--- src/rtl/kara_overlap_accum_if.sv ---
// Handshake bundle between the half-size sub-multipliers (master side)
// and the Karatsuba overlap/recombination accumulator (slave side).
interface kara_overlap_accum_if #(
  parameter int N = 16
);
  logic             in_valid;
  logic             in_ready;
  logic [1:0]       in_tag;
  logic [N-2:0]     in_data;
  logic             out_valid;
  logic             out_ready;
  logic [2*N-2:0]   out_data;
  logic             err;

  modport master (
    output in_valid, in_tag, in_data, out_ready,
    input  in_ready, out_valid, out_data, err
  );

  modport slave (
    input  in_valid, in_tag, in_data, out_ready,
    output in_ready, out_valid, out_data, err
  );
endinterface

--- src/rtl/kara_overlap_accum.sv ---
// Karatsuba overlap/recombination stage for carry-less GF(2) multiplication.
// Collects lo/mid/hi partial products (tagged, any order), then XOR-overlaps
// them at offsets 0, N/2 and N into one 2N-1 bit product.
module kara_overlap_accum #(
  parameter int N       = 16,
  parameter bit CORRECT = 1'b0
) (
  input logic                 clk,
  input logic                 rst_n,
  input logic                 clr,
  kara_overlap_accum_if.slave bus
);
  localparam int H = N / 2;
  localparam int W = N - 1;
  localparam int P = 2 * N - 1;

  typedef enum logic {
    COLLECT = 1'b0,
    OUTPUT  = 1'b1
  } state_t;

  state_t         state_reg, state_next;
  logic [2:0]     mask_reg, mask_next;
  logic [W-1:0]   lo_reg, lo_next;
  logic [W-1:0]   mid_reg, mid_next;
  logic [W-1:0]   hi_reg, hi_next;
  logic [P-1:0]   out_data_reg, out_data_next;
  logic           err_reg, err_next;

  logic [2:0]     tag_bit;
  logic           accept;
  logic [W-1:0]   lo_eff, mid_eff, hi_eff, m_eff;
  logic [P-1:0]   product;

  assign bus.in_ready  = (state_reg == COLLECT);
  assign bus.out_valid = (state_reg == OUTPUT);
  assign bus.out_data  = out_data_reg;
  assign bus.err       = err_reg;

  // Next-state, partial storage and recombination; the completing partial
  // is bypassed straight from in_data so the product is ready one cycle later.
  always_comb begin
    state_next    = state_reg;
    mask_next     = mask_reg;
    lo_next       = lo_reg;
    mid_next      = mid_reg;
    hi_next       = hi_reg;
    out_data_next = out_data_reg;
    err_next      = 1'b0;

    tag_bit = 3'b000;
    case (bus.in_tag)
      2'b00:   tag_bit = 3'b001;
      2'b01:   tag_bit = 3'b010;
      2'b10:   tag_bit = 3'b100;
      default: tag_bit = 3'b000;
    endcase

    accept  = bus.in_valid && (state_reg == COLLECT) && !clr;
    lo_eff  = (accept && tag_bit[0]) ? bus.in_data : lo_reg;
    mid_eff = (accept && tag_bit[1]) ? bus.in_data : mid_reg;
    hi_eff  = (accept && tag_bit[2]) ? bus.in_data : hi_reg;
    m_eff   = CORRECT ? (mid_eff ^ lo_eff ^ hi_eff) : mid_eff;
    product = {{N{1'b0}}, lo_eff}
            ^ ({{N{1'b0}}, m_eff} << H)
            ^ ({{N{1'b0}}, hi_eff} << N);

    if (clr) begin
      mask_next  = 3'b000;
      state_next = COLLECT;
    end else begin
      case (state_reg)
        COLLECT: begin
          if (accept) begin
            if (tag_bit == 3'b000) begin
              // Illegal tag: data discarded, mask untouched.
              err_next = 1'b1;
            end else begin
              if ((tag_bit & mask_reg) != 3'b000) err_next = 1'b1;
              lo_next   = lo_eff;
              mid_next  = mid_eff;
              hi_next   = hi_eff;
              mask_next = mask_reg | tag_bit;
              if ((mask_reg | tag_bit) == 3'b111) begin
                state_next    = OUTPUT;
                out_data_next = product;
              end
            end
          end
        end
        OUTPUT: begin
          if (bus.out_ready) begin
            mask_next  = 3'b000;
            state_next = COLLECT;
          end
        end
        default: begin
          mask_next  = 3'b000;
          state_next = COLLECT;
        end
      endcase
    end
  end

  // State and datapath registers with asynchronous active-low reset.
  always_ff @(posedge clk or negedge rst_n) begin
    if (!rst_n) begin
      state_reg    <= COLLECT;
      mask_reg     <= 3'b000;
      lo_reg       <= '0;
      mid_reg      <= '0;
      hi_reg       <= '0;
      out_data_reg <= '0;
      err_reg      <= 1'b0;
    end else begin
      state_reg    <= state_next;
      mask_reg     <= mask_next;
      lo_reg       <= lo_next;
      mid_reg      <= mid_next;
      hi_reg       <= hi_next;
      out_data_reg <= out_data_next;
      err_reg      <= err_next;
    end
  end
endmodule

--- src/flat_wrapper.sv ---
// flat-port wrapper written by rule: the top's interface ports become plain ports
module kara_overlap_accum_flat 
#(
  parameter int N       = 16,
  parameter bit CORRECT = 1'b0
)
  (clk, rst_n, clr, bus_in_valid, bus_in_tag, bus_in_data, bus_out_ready, bus_in_ready, bus_out_valid, bus_out_data, bus_err);
  kara_overlap_accum_if #(.N(N)) bus_i ();
  input logic clk;
  input logic rst_n;
  input logic clr;
  input wire logic [$bits(bus_i.in_valid)-1:0] bus_in_valid;
  input wire logic [$bits(bus_i.in_tag)-1:0] bus_in_tag;
  input wire logic [$bits(bus_i.in_data)-1:0] bus_in_data;
  input wire logic [$bits(bus_i.out_ready)-1:0] bus_out_ready;
  output wire logic [$bits(bus_i.in_ready)-1:0] bus_in_ready;
  output wire logic [$bits(bus_i.out_valid)-1:0] bus_out_valid;
  output wire logic [$bits(bus_i.out_data)-1:0] bus_out_data;
  output wire logic [$bits(bus_i.err)-1:0] bus_err;
  assign bus_i.in_valid = bus_in_valid;
  assign bus_i.in_tag = bus_in_tag;
  assign bus_i.in_data = bus_in_data;
  assign bus_i.out_ready = bus_out_ready;
  assign bus_in_ready = bus_i.in_ready;
  assign bus_out_valid = bus_i.out_valid;
  assign bus_out_data = bus_i.out_data;
  assign bus_err = bus_i.err;
  kara_overlap_accum #(.N(N), .CORRECT(CORRECT)) u_core (.clk(clk), .rst_n(rst_n), .clr(clr), .bus(bus_i));
endmodule
--- config.mk ---
export PLATFORM = asap7
export DESIGN_NAME = kara_overlap_accum_flat
export DESIGN_NICKNAME = d
export VERILOG_FILES = /design/src/rtl/kara_overlap_accum_if.sv /design/src/rtl/kara_overlap_accum.sv /design/src/flat_wrapper.sv
export SDC_FILE = /design/constraint.sdc
export NUM_CORES = 1
export LEC_CHECK = 0
export BUFFER_PORTS_ARGS = -buffer_cell BUFx2_ASAP7_75t_R
export CAP_MARGIN = 20
export CORE_AREA = 1 1 16.3 12
export CORNER = WC
export CTS_CLUSTER_DIAMETER = 5
export DETAILED_ROUTE_END_ITERATION = 16
export DIE_AREA = 0 0 17.3 13
export PLACE_DENSITY_LB_ADDON = 0.2
export SLEW_MARGIN = 20
export SYNTH_ARGS = -nofsm -noshare
export SYNTH_HDL_FRONTEND = slang
export SYNTH_SLANG_ARGS = --single-unit
--- constraint.sdc ---
# times in ps, capacitances in fF
create_clock -name clk -period 400 [get_ports clk]
set_clock_uncertainty 20 [all_clocks]
set_input_delay 20 -clock clk [delete_from_list [all_inputs] [get_ports clk]]
set_output_delay 20 -clock clk [all_outputs]
set_load 1 [all_outputs]
==> reports/results.tsv, run 1 <==
metric	value	unit
status	complete, but fails checks	
failing checks	negative setup slack	
Diodes inserted	0	
Critical Path AT	460	ps
largest net degree at the start of global routing	35	
syn avg cell area	0.155	µm²
die area	225	µm²
TritonRoute pass-1 iters	4	
leak pwr	722	nW
GPL Wtd Cong	0.557	
# clock sinks	81	
Flop pwr share	0.480	
critical path, cell by cell	AND2x2 -> AO211x2 -> AO21x2 -> BUFx12f -> NAND2x1 -> OA21x2	
row count	40	
TritonCTS Buffers	9	
Synth warnings	1	
Initial Util	0.342	
endpoints failing hold	0	
fraction of layout cells with a size suffix above 1	0.408	
core area	164	µm²
CTS clk-pin slew, worst paths	41	ps
CTS tree	built	
Net Sw Frac	0.306	
Yosys reg bits	81	
dpl cells	579	
internal power	0.333	mW
CP max-delay cell	DFFASRHQNx1	
Unique masters post-synth	27	
post-DP HPWL	807	µm
Post-Synthesis Cells	362	
CTS root buf	BUFx4	
global route overflow	0	
first-pass GRT wire length	1.86	mm
Synth area leaders	DFFASRHQNx1 55%, OA21x2 8.7%, NAND2x1 6.7%	
clock share of power	0.225	
max reg flops	31	
Worst-Margin Slew	219	ps
input/output buffers	55	
Final setup viols	24	
Yosys top cell area share	0.546	
die width	17.3	µm
slowest stage delay, CP	115	ps
CP required	448	ps
via count	4010	
crit-path max FO	30	
Max VDD drop	0.00227	V
cell count of the worst reg-to-reg path	6	
ys flop type	DFFASRHQNx1	
routed wire length	1.17	mm
post-synthesis cell area	56.2	µm²
Final period util	1.03	
Worst slew margin	0.316	
R2R Path Start	u_core.mask_reg[0]$_DFFE_PN0P_	
GRT Total Usage	0.0654	
sequential fraction of the synthesis area	0.546	
count leader, synth	DFFASRHQNx1	
Critical Path End Type	register	
crit start category	register	
Die Y	13	µm
Final WS setup	-12.3	ps
crit path from	u_core.mask_reg[0]$_DFFE_PN0P_	
FILL cells	887	
wire per inst	1.78	µm
Hold WC Path Type	in -> async	
synth cell count leaders	81 x DFFASRHQNx1, 54 x INVx1, 48 x OA21x2	
vias per cell	6.09	
NetSw	0.147	mW
clk buf depth	2	
I/O pins	56	
initial DRC count	94	
Crit Path Category	reg -> reg	
RSZ-0062 raised after global routing	true	
area leader, netlist	DFFASRHQNx1	
PwrDens	6560	nW/µm²
Area growth syn-to-layout	30.2	%
clock latency on the worst-skew pair	94	ps
Fmax	2430	MHz
htree depth	3	
Max Slew Vio Count	0	
Post-DRT Antenna Nets	0	
number of global-route vias before repair	3681	
Post-synth ARST share	1.00	
Comb pwr share	0.295	
Post-Layout Cell Count	658	
Tmin final	412	ps
Max-Cap Viols	0	
total power	0.480	mW
final net count	595	
Post-route DRC	0	
[routing by layer]
metal  global-route usage  up-vias  wire, µm
M1                      -     1498         -
M2                  0.171     2259       534
M3                  0.115      218       517
M4                 0.0206       35        89
M5                 0.0154        0        27
M6                      0        0         0
M7                      0        -         0
[power groups by stage]
stage	Clock, mW	Sequential (mW)	Combinational [mW]
after floorplan	0	0.234	0.0995
after global placement	0	0.235	0.129
after detailed placement	0	0.236	0.129
after CTS	0.110	0.231	0.141
after global routing	0.115	0.233	0.150
final	0.108	0.231	0.142
[what timing repair did]
item / CTS / global route
setup endpoints to repair: 37 / 42
endpoints found under the hold margin: 96 / 0
setup buffers: 5 / 2
resized for setup: 6 / 9
hold buffers: 54 / 0
gates cloned: 2 / 0
pin swaps: 6 / 9
[layout make-up]
class / instances / area [µm²] / area share
inverter: 56 / 2.49 / 0.0341
tap: 80 / 2.33 / 0.0319
sequential: 81 / 30.7 / 0.419
clock buffer: 10 / 0.991 / 0.0135
timing repair buffer: 149 / 12.0 / 0.164
multi-input combinational: 195 / 20.6 / 0.282
tie: 81 / 3.54 / 0.0484
clock inverter: 6 / 0.525 / 0.00717
[stage by stage]
step / util / worst slack (ps) / setup TNS (ps) / hold slack [ps] / cell area [µm²]
2_1_floorplan: - / -34.3 / -882 / -28.2 / 60.3
3_3_place_gp: 0.404 / -8.88 / -101 / 33.9 / 66.5
3_5_place_dp: 0.404 / -11.4 / -150 / 34.5 / 66.5
4_1_cts: 0.442 / -11.9 / -170 / 0.129 / 72.7
5_1_grt: 0.445 / -20.2 / -408 / 0.824 / 73.2
6_report: 0.445 / -12.3 / -152 / 1.90 / 73.2
[logic make-up after synthesis]
kind of cell	synth area share
other	0.000778
buffers and inverters	0.0939
AND/OR/NAND/NOR	0.156
XOR/XNOR	0.0418
flip-flops	0.546
AO/OA/AOI/OAI	0.161
[worst paths after layout]
| kind | end | slack (ps) |
|---|---|---|
| max in group asynchronous | u_core.hi_reg[8]$_DFFE_PN0P_ | 259 |
| worst max-delay path | u_core.bus.out_data[0]$_DFFE_PN0P_ | -12 |
| worst min-delay path | u_core.bus.out_data[23]$_DFFE_PN0P_ | 2 |
| min in group clk | u_core.lo_reg[2]$_DFFE_PN0P_ | 2 |
| worst min register to register | u_core.lo_reg[10]$_DFFE_PN0P_ | 61 |
| worst max register to register | u_core.bus.out_data[0]$_DFFE_PN0P_ | -12 |
[cell usage in the layout, fill, tap and decap left out, drive strengths merged]
cell | netlist | layout
AND2 | 3 | 3
AND3 | 1 | 1
AND4 | 16 | 17
AO21 | 17 | 17
AO211 | 1 | 1
AOI21 | 9 | 9
AOI211 | 1 | 1
BUF | 30 | 159
DFFASRHQN | 81 | 81
INV | 56 | 62
NAND2 | 43 | 43
NOR2 | 10 | 10
OA21 | 48 | 48
OA22 | 1 | 1
OAI21 | 9 | 9
OR2 | 2 | 2
OR3 | 3 | 3
OR4 | 9 | 9
OR5 | 7 | 7
TIEHI | 1 | 81
XOR2 | 14 | 14
[critical path, delay by kind of cell, from the launching register on]
| family | cells | cell delay, ps |
|---|---|---|
| compound gates | 3 | 118 |
| buf+inv | 1 | 39 |
| flops | 1 | 115 |
| simple gates | 2 | 74 |
Note: power is estimated with default switching activity, not from simulation.
==> run 2: changes to the inputs <==
==> constraint.sdc (replaced) <==
# times in ps, capacitances in fF
create_clock -name clk -period 400 [get_ports clk]
set_clock_uncertainty 20 [all_clocks]
set_input_delay 60 -clock clk [delete_from_list [all_inputs] [get_ports clk]]
set_output_delay 60 -clock clk [all_outputs]
set_load 1 [all_outputs]
==> reports/results.tsv, run 2 (synthesis results as in run 1) <==
metric	value	unit	change
status	complete, but fails checks		unchanged
# clock sinks	81		unchanged
Max VDD drop	0.00223	V	was 0.00227 V
FILL cells	872		was 887
hold path cells	3		
max reg flops	31		unchanged
CTS tree	built		unchanged
PwrDens	6710	nW/µm²	was 6560 nW/µm²
cell area after layout	72.0	µm²	was 73.2 µm²
Final period util	1.03		about the same
CP max-delay cell	DFFASRHQNx1		unchanged
Tmin final	411	ps	was 412 ps
TritonCTS Buffers	9		unchanged
global route overflow	0		unchanged
CP required	444	ps	was 448 ps
Worst-Margin Slew	192	ps	was 219 ps
I/O pins	56		unchanged
row count	40		unchanged
fin util	0.438		was 0.445
CTS clk-pin slew, worst paths	38	ps	was 41 ps
dpl cells	588		was 579
Post-route DRC	0		unchanged
Post-DRT Antenna Nets	0		unchanged
Post-Layout Cell Count	629		was 658
gr busiest metal	M2		unchanged
die area	225	µm²	unchanged
total power	0.483	mW	was 0.480 mW
routed wire length	1.18	mm	was 1.17 mm
GR Layer Usage M2	0.157		was 0.171
Cell Area, Placed	67.3	µm²	was 66.5 µm²
input/output buffers	55		unchanged
vias per cell	6.09		about the same
slowest stage delay, CP	113	ps	was 115 ps
Area growth syn-to-layout	28.1	%	was 30.2%
clock latency on the worst-skew pair	92	ps	was 94 ps
via count	3833		was 4010
most common cell after layout, fill and taps aside	BUFx2		unchanged
Final WS setup	-10.6	ps	was -12.3 ps
first-pass GRT wire length	1.76	mm	was 1.86 mm
core area	164	µm²	unchanged
GPL Wtd Cong	0.534		was 0.557
endpoints failing hold	0		unchanged
GRT Total Usage	0.0626		was 0.0654
Max-Cap Viols	0		unchanged
clk buf depth	2		unchanged
htree depth	3		unchanged
wire per inst	1.87	µm	was 1.78 µm
RSZ-0062 raised after global routing	true		unchanged
Crit Path Category	reg -> reg		unchanged
leak pwr	720	nW	was 722 nW
final net count	568		was 595
crit-path max FO	9		was 30
Fmax	2440	MHz	was 2430 MHz
grt M4 use	0.0241		was 0.0206
Critical Path End Type	register		unchanged
Die Y	13	µm	unchanged
fraction of layout cells with a size suffix above 1	0.383		was 0.408
failing checks	negative setup slack		unchanged
die width	17.3	µm	unchanged
TritonRoute pass-1 iters	3		was 4
cell count of the worst reg-to-reg path	6		unchanged
Hold WC Path Type	in -> reg		was in -> async
Final setup viols	31		was 24
most frequent cells in the layout	99 x BUFx2, 81 x DFFASRHQNx1, 81 x TIEHIx1, 54 x INVx1, 48 x OA21x2		was 132 x BUFx2, 81 x DFFASRHQNx1, 81 x TIEHIx1, 54 x INVx1, 48 x OA21x2
crit start category	register		unchanged
Max Slew Vio Count	0		unchanged
global routing usage on M3	0.110		was 0.115
Critical Path AT	454	ps	was 460 ps
post-DP HPWL	809	µm	was 807 µm
critical path, cell by cell	NAND2x2 -> OR4x1 -> BUFx6f -> AO21x1 -> XOR2x2 -> OA21x2		was AND2x2 -> AO211x2 -> AO21x2 -> BUFx12f -> NAND2x1 -> OA21x2
Diodes inserted	0		unchanged
initial DRC count	57		was 94
Worst slew margin	0.402		was 0.316
number of global-route vias before repair	3459		was 3681
Initial Util	0.342		unchanged
largest net degree at the start of global routing	32		was 35
CTS root buf	BUFx4		unchanged
-- run 2: critical path: cells and delay by family, from the launching register on --
family,cells,cell delay (ps)
compound gates,2,71
xor+xnor,1,52
buf+inv,1,39
flops,1,113
simple gates,2,87
-- run 2: layer usage --
| metal | vias up | wire (µm) | part of all wire |
|---|---|---|---|
| M7 | - | 0 | 0 |
| M6 | 0 | 0 | 0 |
| M5 | 0 | 32 | 0.027 |
| M4 | 32 | 98 | 0.083 |
| M3 | 176 | 517 | 0.44 |
| M2 | 2184 | 530 | 0.45 |
| M1 | 1441 | - | - |
-- run 2: power by group --
part,leakage (nW),internal (mW),switching [mW],total (mW)
Sequential,216,0.213,0.0176,0.231
Combinational,476,0.0763,0.0601,0.137
Clock,27.8,0.0546,0.0608,0.115
-- run 2: final timing paths --
kind                                                start                                 end  slack (ps)
max in group asynchronous                           rst_n        u_core.hi_reg[5]$_DFFE_PN0P_         254
min in group asynchronous                           rst_n  u_core.bus.out_data[8]$_DFFE_PN0P_          15
hold / removal                            bus_in_data[10]       u_core.hi_reg[10]$_DFFE_PN0P_           5
setup reg to reg           u_core.bus.out_valid$_DFF_PN0_  u_core.bus.out_data[8]$_DFFE_PN0P_         -11
hold reg to reg              u_core.lo_reg[9]$_DFFE_PN0P_        u_core.lo_reg[9]$_DFFE_PN0P_          61
setup / recovery           u_core.bus.out_valid$_DFF_PN0_  u_core.bus.out_data[8]$_DFFE_PN0P_         -11
-- run 2: cell type report --
cell class,instances,area (µm²),share of cell area
clock inverter,2,0.146,0.00202
sequential,81,30.7,0.426
tap,80,2.33,0.0324
inverter,56,2.49,0.0346
timing repair buffer,122,10.5,0.146
tie,81,3.54,0.0492
multi-input combinational,195,20.8,0.289
clock buffer,12,1.47,0.0204
-- run 2: per-stage QoR --
step / hold slack [ps] / setup slack, ps / TNS (ps)
CTS: 1.34 / -13.8 / -301
global route: 0.151 / -23.2 / -642
global placement: 62.1 / -12.5 / -274
floorplan: 11.8 / -34.3 / -882
detailed placement: 62.7 / -15.2 / -331
finish: 5.13 / -10.6 / -219
-- run 2: repair_timing --
action | in CTS | in global routing
setup endpoints to repair | 36 | 37
gates resized for setup | 3 | 15
setup buffers | 1 | 3
endpoints found under the hold margin | 46 | 1
cloned | 0 | 3
pin swaps | 6 | 6
hold buffers | 19 | 1
==> run 3: changes to the inputs <==
--- a/config.mk
+++ b/config.mk
@@ -7,11 +7,11 @@
 export LEC_CHECK = 0
 export BUFFER_PORTS_ARGS = -buffer_cell BUFx2_ASAP7_75t_R
 export CAP_MARGIN = 20
-export CORE_AREA = 1 1 16.3 12
+export CORE_AREA = 1 1 13.5 10
 export CORNER = WC
 export CTS_CLUSTER_DIAMETER = 5
 export DETAILED_ROUTE_END_ITERATION = 16
-export DIE_AREA = 0 0 17.3 13
+export DIE_AREA = 0 0 14.5 11
 export PLACE_DENSITY_LB_ADDON = 0.2
 export SLEW_MARGIN = 20
 export SYNTH_ARGS = -nofsm -noshare
==> reports/results.tsv, run 3 (synthesis results as in run 1) <==
metric	value	unit	change
status	complete, but fails checks		unchanged
failing checks	negative setup slack		unchanged
row count	33		was 40
clock latency on the worst-skew pair	95	ps	was 92 ps
cell count of the worst reg-to-reg path	6		unchanged
post-DP HPWL	816	µm	was 809 µm
global route overflow	0		unchanged
die width	14.5	µm	was 17.3 µm
R2R Path Start	u_core.mask_reg[0]$_DFFE_PN0P_		was u_core.bus.out_valid$_DFF_PN0_
Crit Path Category	reg -> reg		unchanged
TritonCTS Buffers	9		unchanged
hold path start	bus_in_data[11]		was bus_in_data[10]
Die Y	11	µm	was 13 µm
Worst slew margin	0.465		was 0.402
vias per cell	6.30		was 6.09
Fmax	2430	MHz	was 2440 MHz
via count	3896		was 3833
hold path cells	3		unchanged
GRT Total Usage	0.0912		was 0.0626
PwrDens	6650	nW/µm²	was 6710 nW/µm²
fraction of layout cells with a size suffix above 1	0.377		was 0.383
RSZ-0062 raised after global routing	true		unchanged
FILL cells	583		was 872
RR Endpoint	u_core.bus.out_data[19]$_DFFE_PN0P_		was u_core.bus.out_data[8]$_DFFE_PN0P_
Final period util	1.03		about the same
Area growth syn-to-layout	27.0	%	was 28.1%
R2R Setup Slk	-12	ps	was -11 ps
number of global-route vias before repair	3574		was 3459
Max-Cap Viols	0		unchanged
crit-path max FO	19		was 9
GPL Wtd Cong	0.554		was 0.534
Post-DRT Antenna Nets	0		unchanged
core area	111	µm²	was 164 µm²
Max VDD drop	0.00193	V	was 0.00223 V
max reg flops	31		unchanged
CTS root buf	BUFx4		unchanged
Final WS setup	-11.9	ps	was -10.6 ps
wire per inst	1.87	µm	about the same
Final setup viols	31		unchanged
routed wire length	1.16	mm	was 1.18 mm
CTS tree	built		unchanged
Fin Hold WS	6.11	ps	was 5.13 ps
leak pwr	725	nW	was 720 nW
Max Slew Vio Count	0		unchanged
Hold WC Path Type	in -> reg		unchanged
Worst-Margin Slew	171	ps	was 192 ps
fin util	0.642		was 0.438
htree depth	3		unchanged
Post-route DRC	0		unchanged
Critical Path AT	458	ps	was 454 ps
Diodes inserted	0		unchanged
TritonRoute pass-1 iters	2		was 3
CP required	446	ps	was 444 ps
Initial Util	0.506		was 0.342
die area	160	µm²	was 225 µm²
endpoints failing hold	0		unchanged
initial DRC count	49		was 57
largest net degree at the start of global routing	33		was 32
crit start category	register		unchanged
most frequent cells in the layout	99 x BUFx2, 81 x DFFASRHQNx1, 81 x TIEHIx1, 54 x INVx1, 48 x OA21x2		unchanged
Critical Path End Type	register		unchanged
# clock sinks	81		unchanged
most common cell after layout, fill and taps aside	BUFx2		unchanged
CTS clk-pin slew, worst paths	39	ps	was 38 ps
final net count	569		was 568
I/O pins	56		unchanged
first-pass GRT wire length	1.82	mm	was 1.76 mm
clk buf depth	2		unchanged
hold worst-path end	u_core.hi_reg[11]$_DFFE_PN0P_		was u_core.hi_reg[10]$_DFFE_PN0P_
input/output buffers	55		unchanged
Tmin final	412	ps	was 411 ps
-- run 3: power by group --
part | total [mW] | switching (mW) | internal [mW]
sequential | 0.231 | 0.0179 | 0.213
clock | 0.108 | 0.0679 | 0.0397
combinational | 0.136 | 0.0603 | 0.0752
total | 0.475 | 0.146 | 0.328
-- run 3: area by class of cell --
cell class / count / area, µm² / area share
multi-input combinational: 194 / 20.4 / 0.286
timing repair buffer: 124 / 10.8 / 0.151
tie: 81 / 3.54 / 0.0496
inverter: 56 / 2.49 / 0.0349
sequential: 81 / 30.7 / 0.430
tap: 66 / 1.92 / 0.0270
clock inverter: 6 / 0.525 / 0.00735
clock buffer: 10 / 0.991 / 0.0139
-- run 3: worst max-delay path, stage by stage, from the launching register on --
cell,delay [ps]
DFFASRHQNx1,111
AND2x2,46
AO211x2,34
AO21x2,65
BUFx12f,48
NAND2x1,19
OA21x2,35
-- run 3: metrics by stage --
step                      instances  power (mW)  setup TNS, ps  setup slack, ps  instance area, µm²
final                           618       0.475           -239            -11.9                71.4
after global routing            618       0.491           -522            -22.6                71.4
after CTS                       613       0.475           -143            -10.4                70.6
after detailed placement        572       0.366           -215            -9.00                66.8
after global placement          572       0.364           -247            -9.89                66.8
after floorplan                 442       0.333           -882            -34.3                60.3
-- run 3: what timing repair did --
item | 4_1_cts | 5_1_grt
resized for setup | 9 | 8
pin swaps | 6 | 4
hold buffers | 17 | 4
hold endpoints to repair | 40 | 4
setup endpoints to repair | 34 | 36
gates cloned | 1 | 1
setup buffers | 7 | 0
-- run 3: worst max-delay path by stage --
stage                                   start                                   to  cells past startpoint  slack [ps]
5_1_grt        u_core.bus.out_valid$_DFF_PN0_   u_core.bus.out_data[8]$_DFFE_PN0P_                      6         -23
6_report       u_core.mask_reg[0]$_DFFE_PN0P_  u_core.bus.out_data[19]$_DFFE_PN0P_                      6         -12
4_1_cts        u_core.bus.out_valid$_DFF_PN0_   u_core.bus.out_data[8]$_DFFE_PN0P_                      6         -10
3_5_place_dp   u_core.bus.out_valid$_DFF_PN0_   u_core.bus.out_data[9]$_DFFE_PN0P_                      6          -9
3_3_place_gp                    bus_in_tag[1]   u_core.bus.out_data[1]$_DFFE_PN0P_                      7         -10
2_1_floorplan  u_core.bus.out_valid$_DFF_PN0_  u_core.bus.out_data[10]$_DFFE_PN0P_                      7         -34
-- run 3: routing by layer --
metal / GRT usage / vias to the layer above / wire length, µm
M5: 0.0259 / 0 / 34
M3: 0.170 / 268 / 546
M2: 0.220 / 2147 / 438
M4: 0.0352 / 39 / 136
M1: - / 1442 / -
M7: 0 / - / 0
M6: 0 / 0 / 0
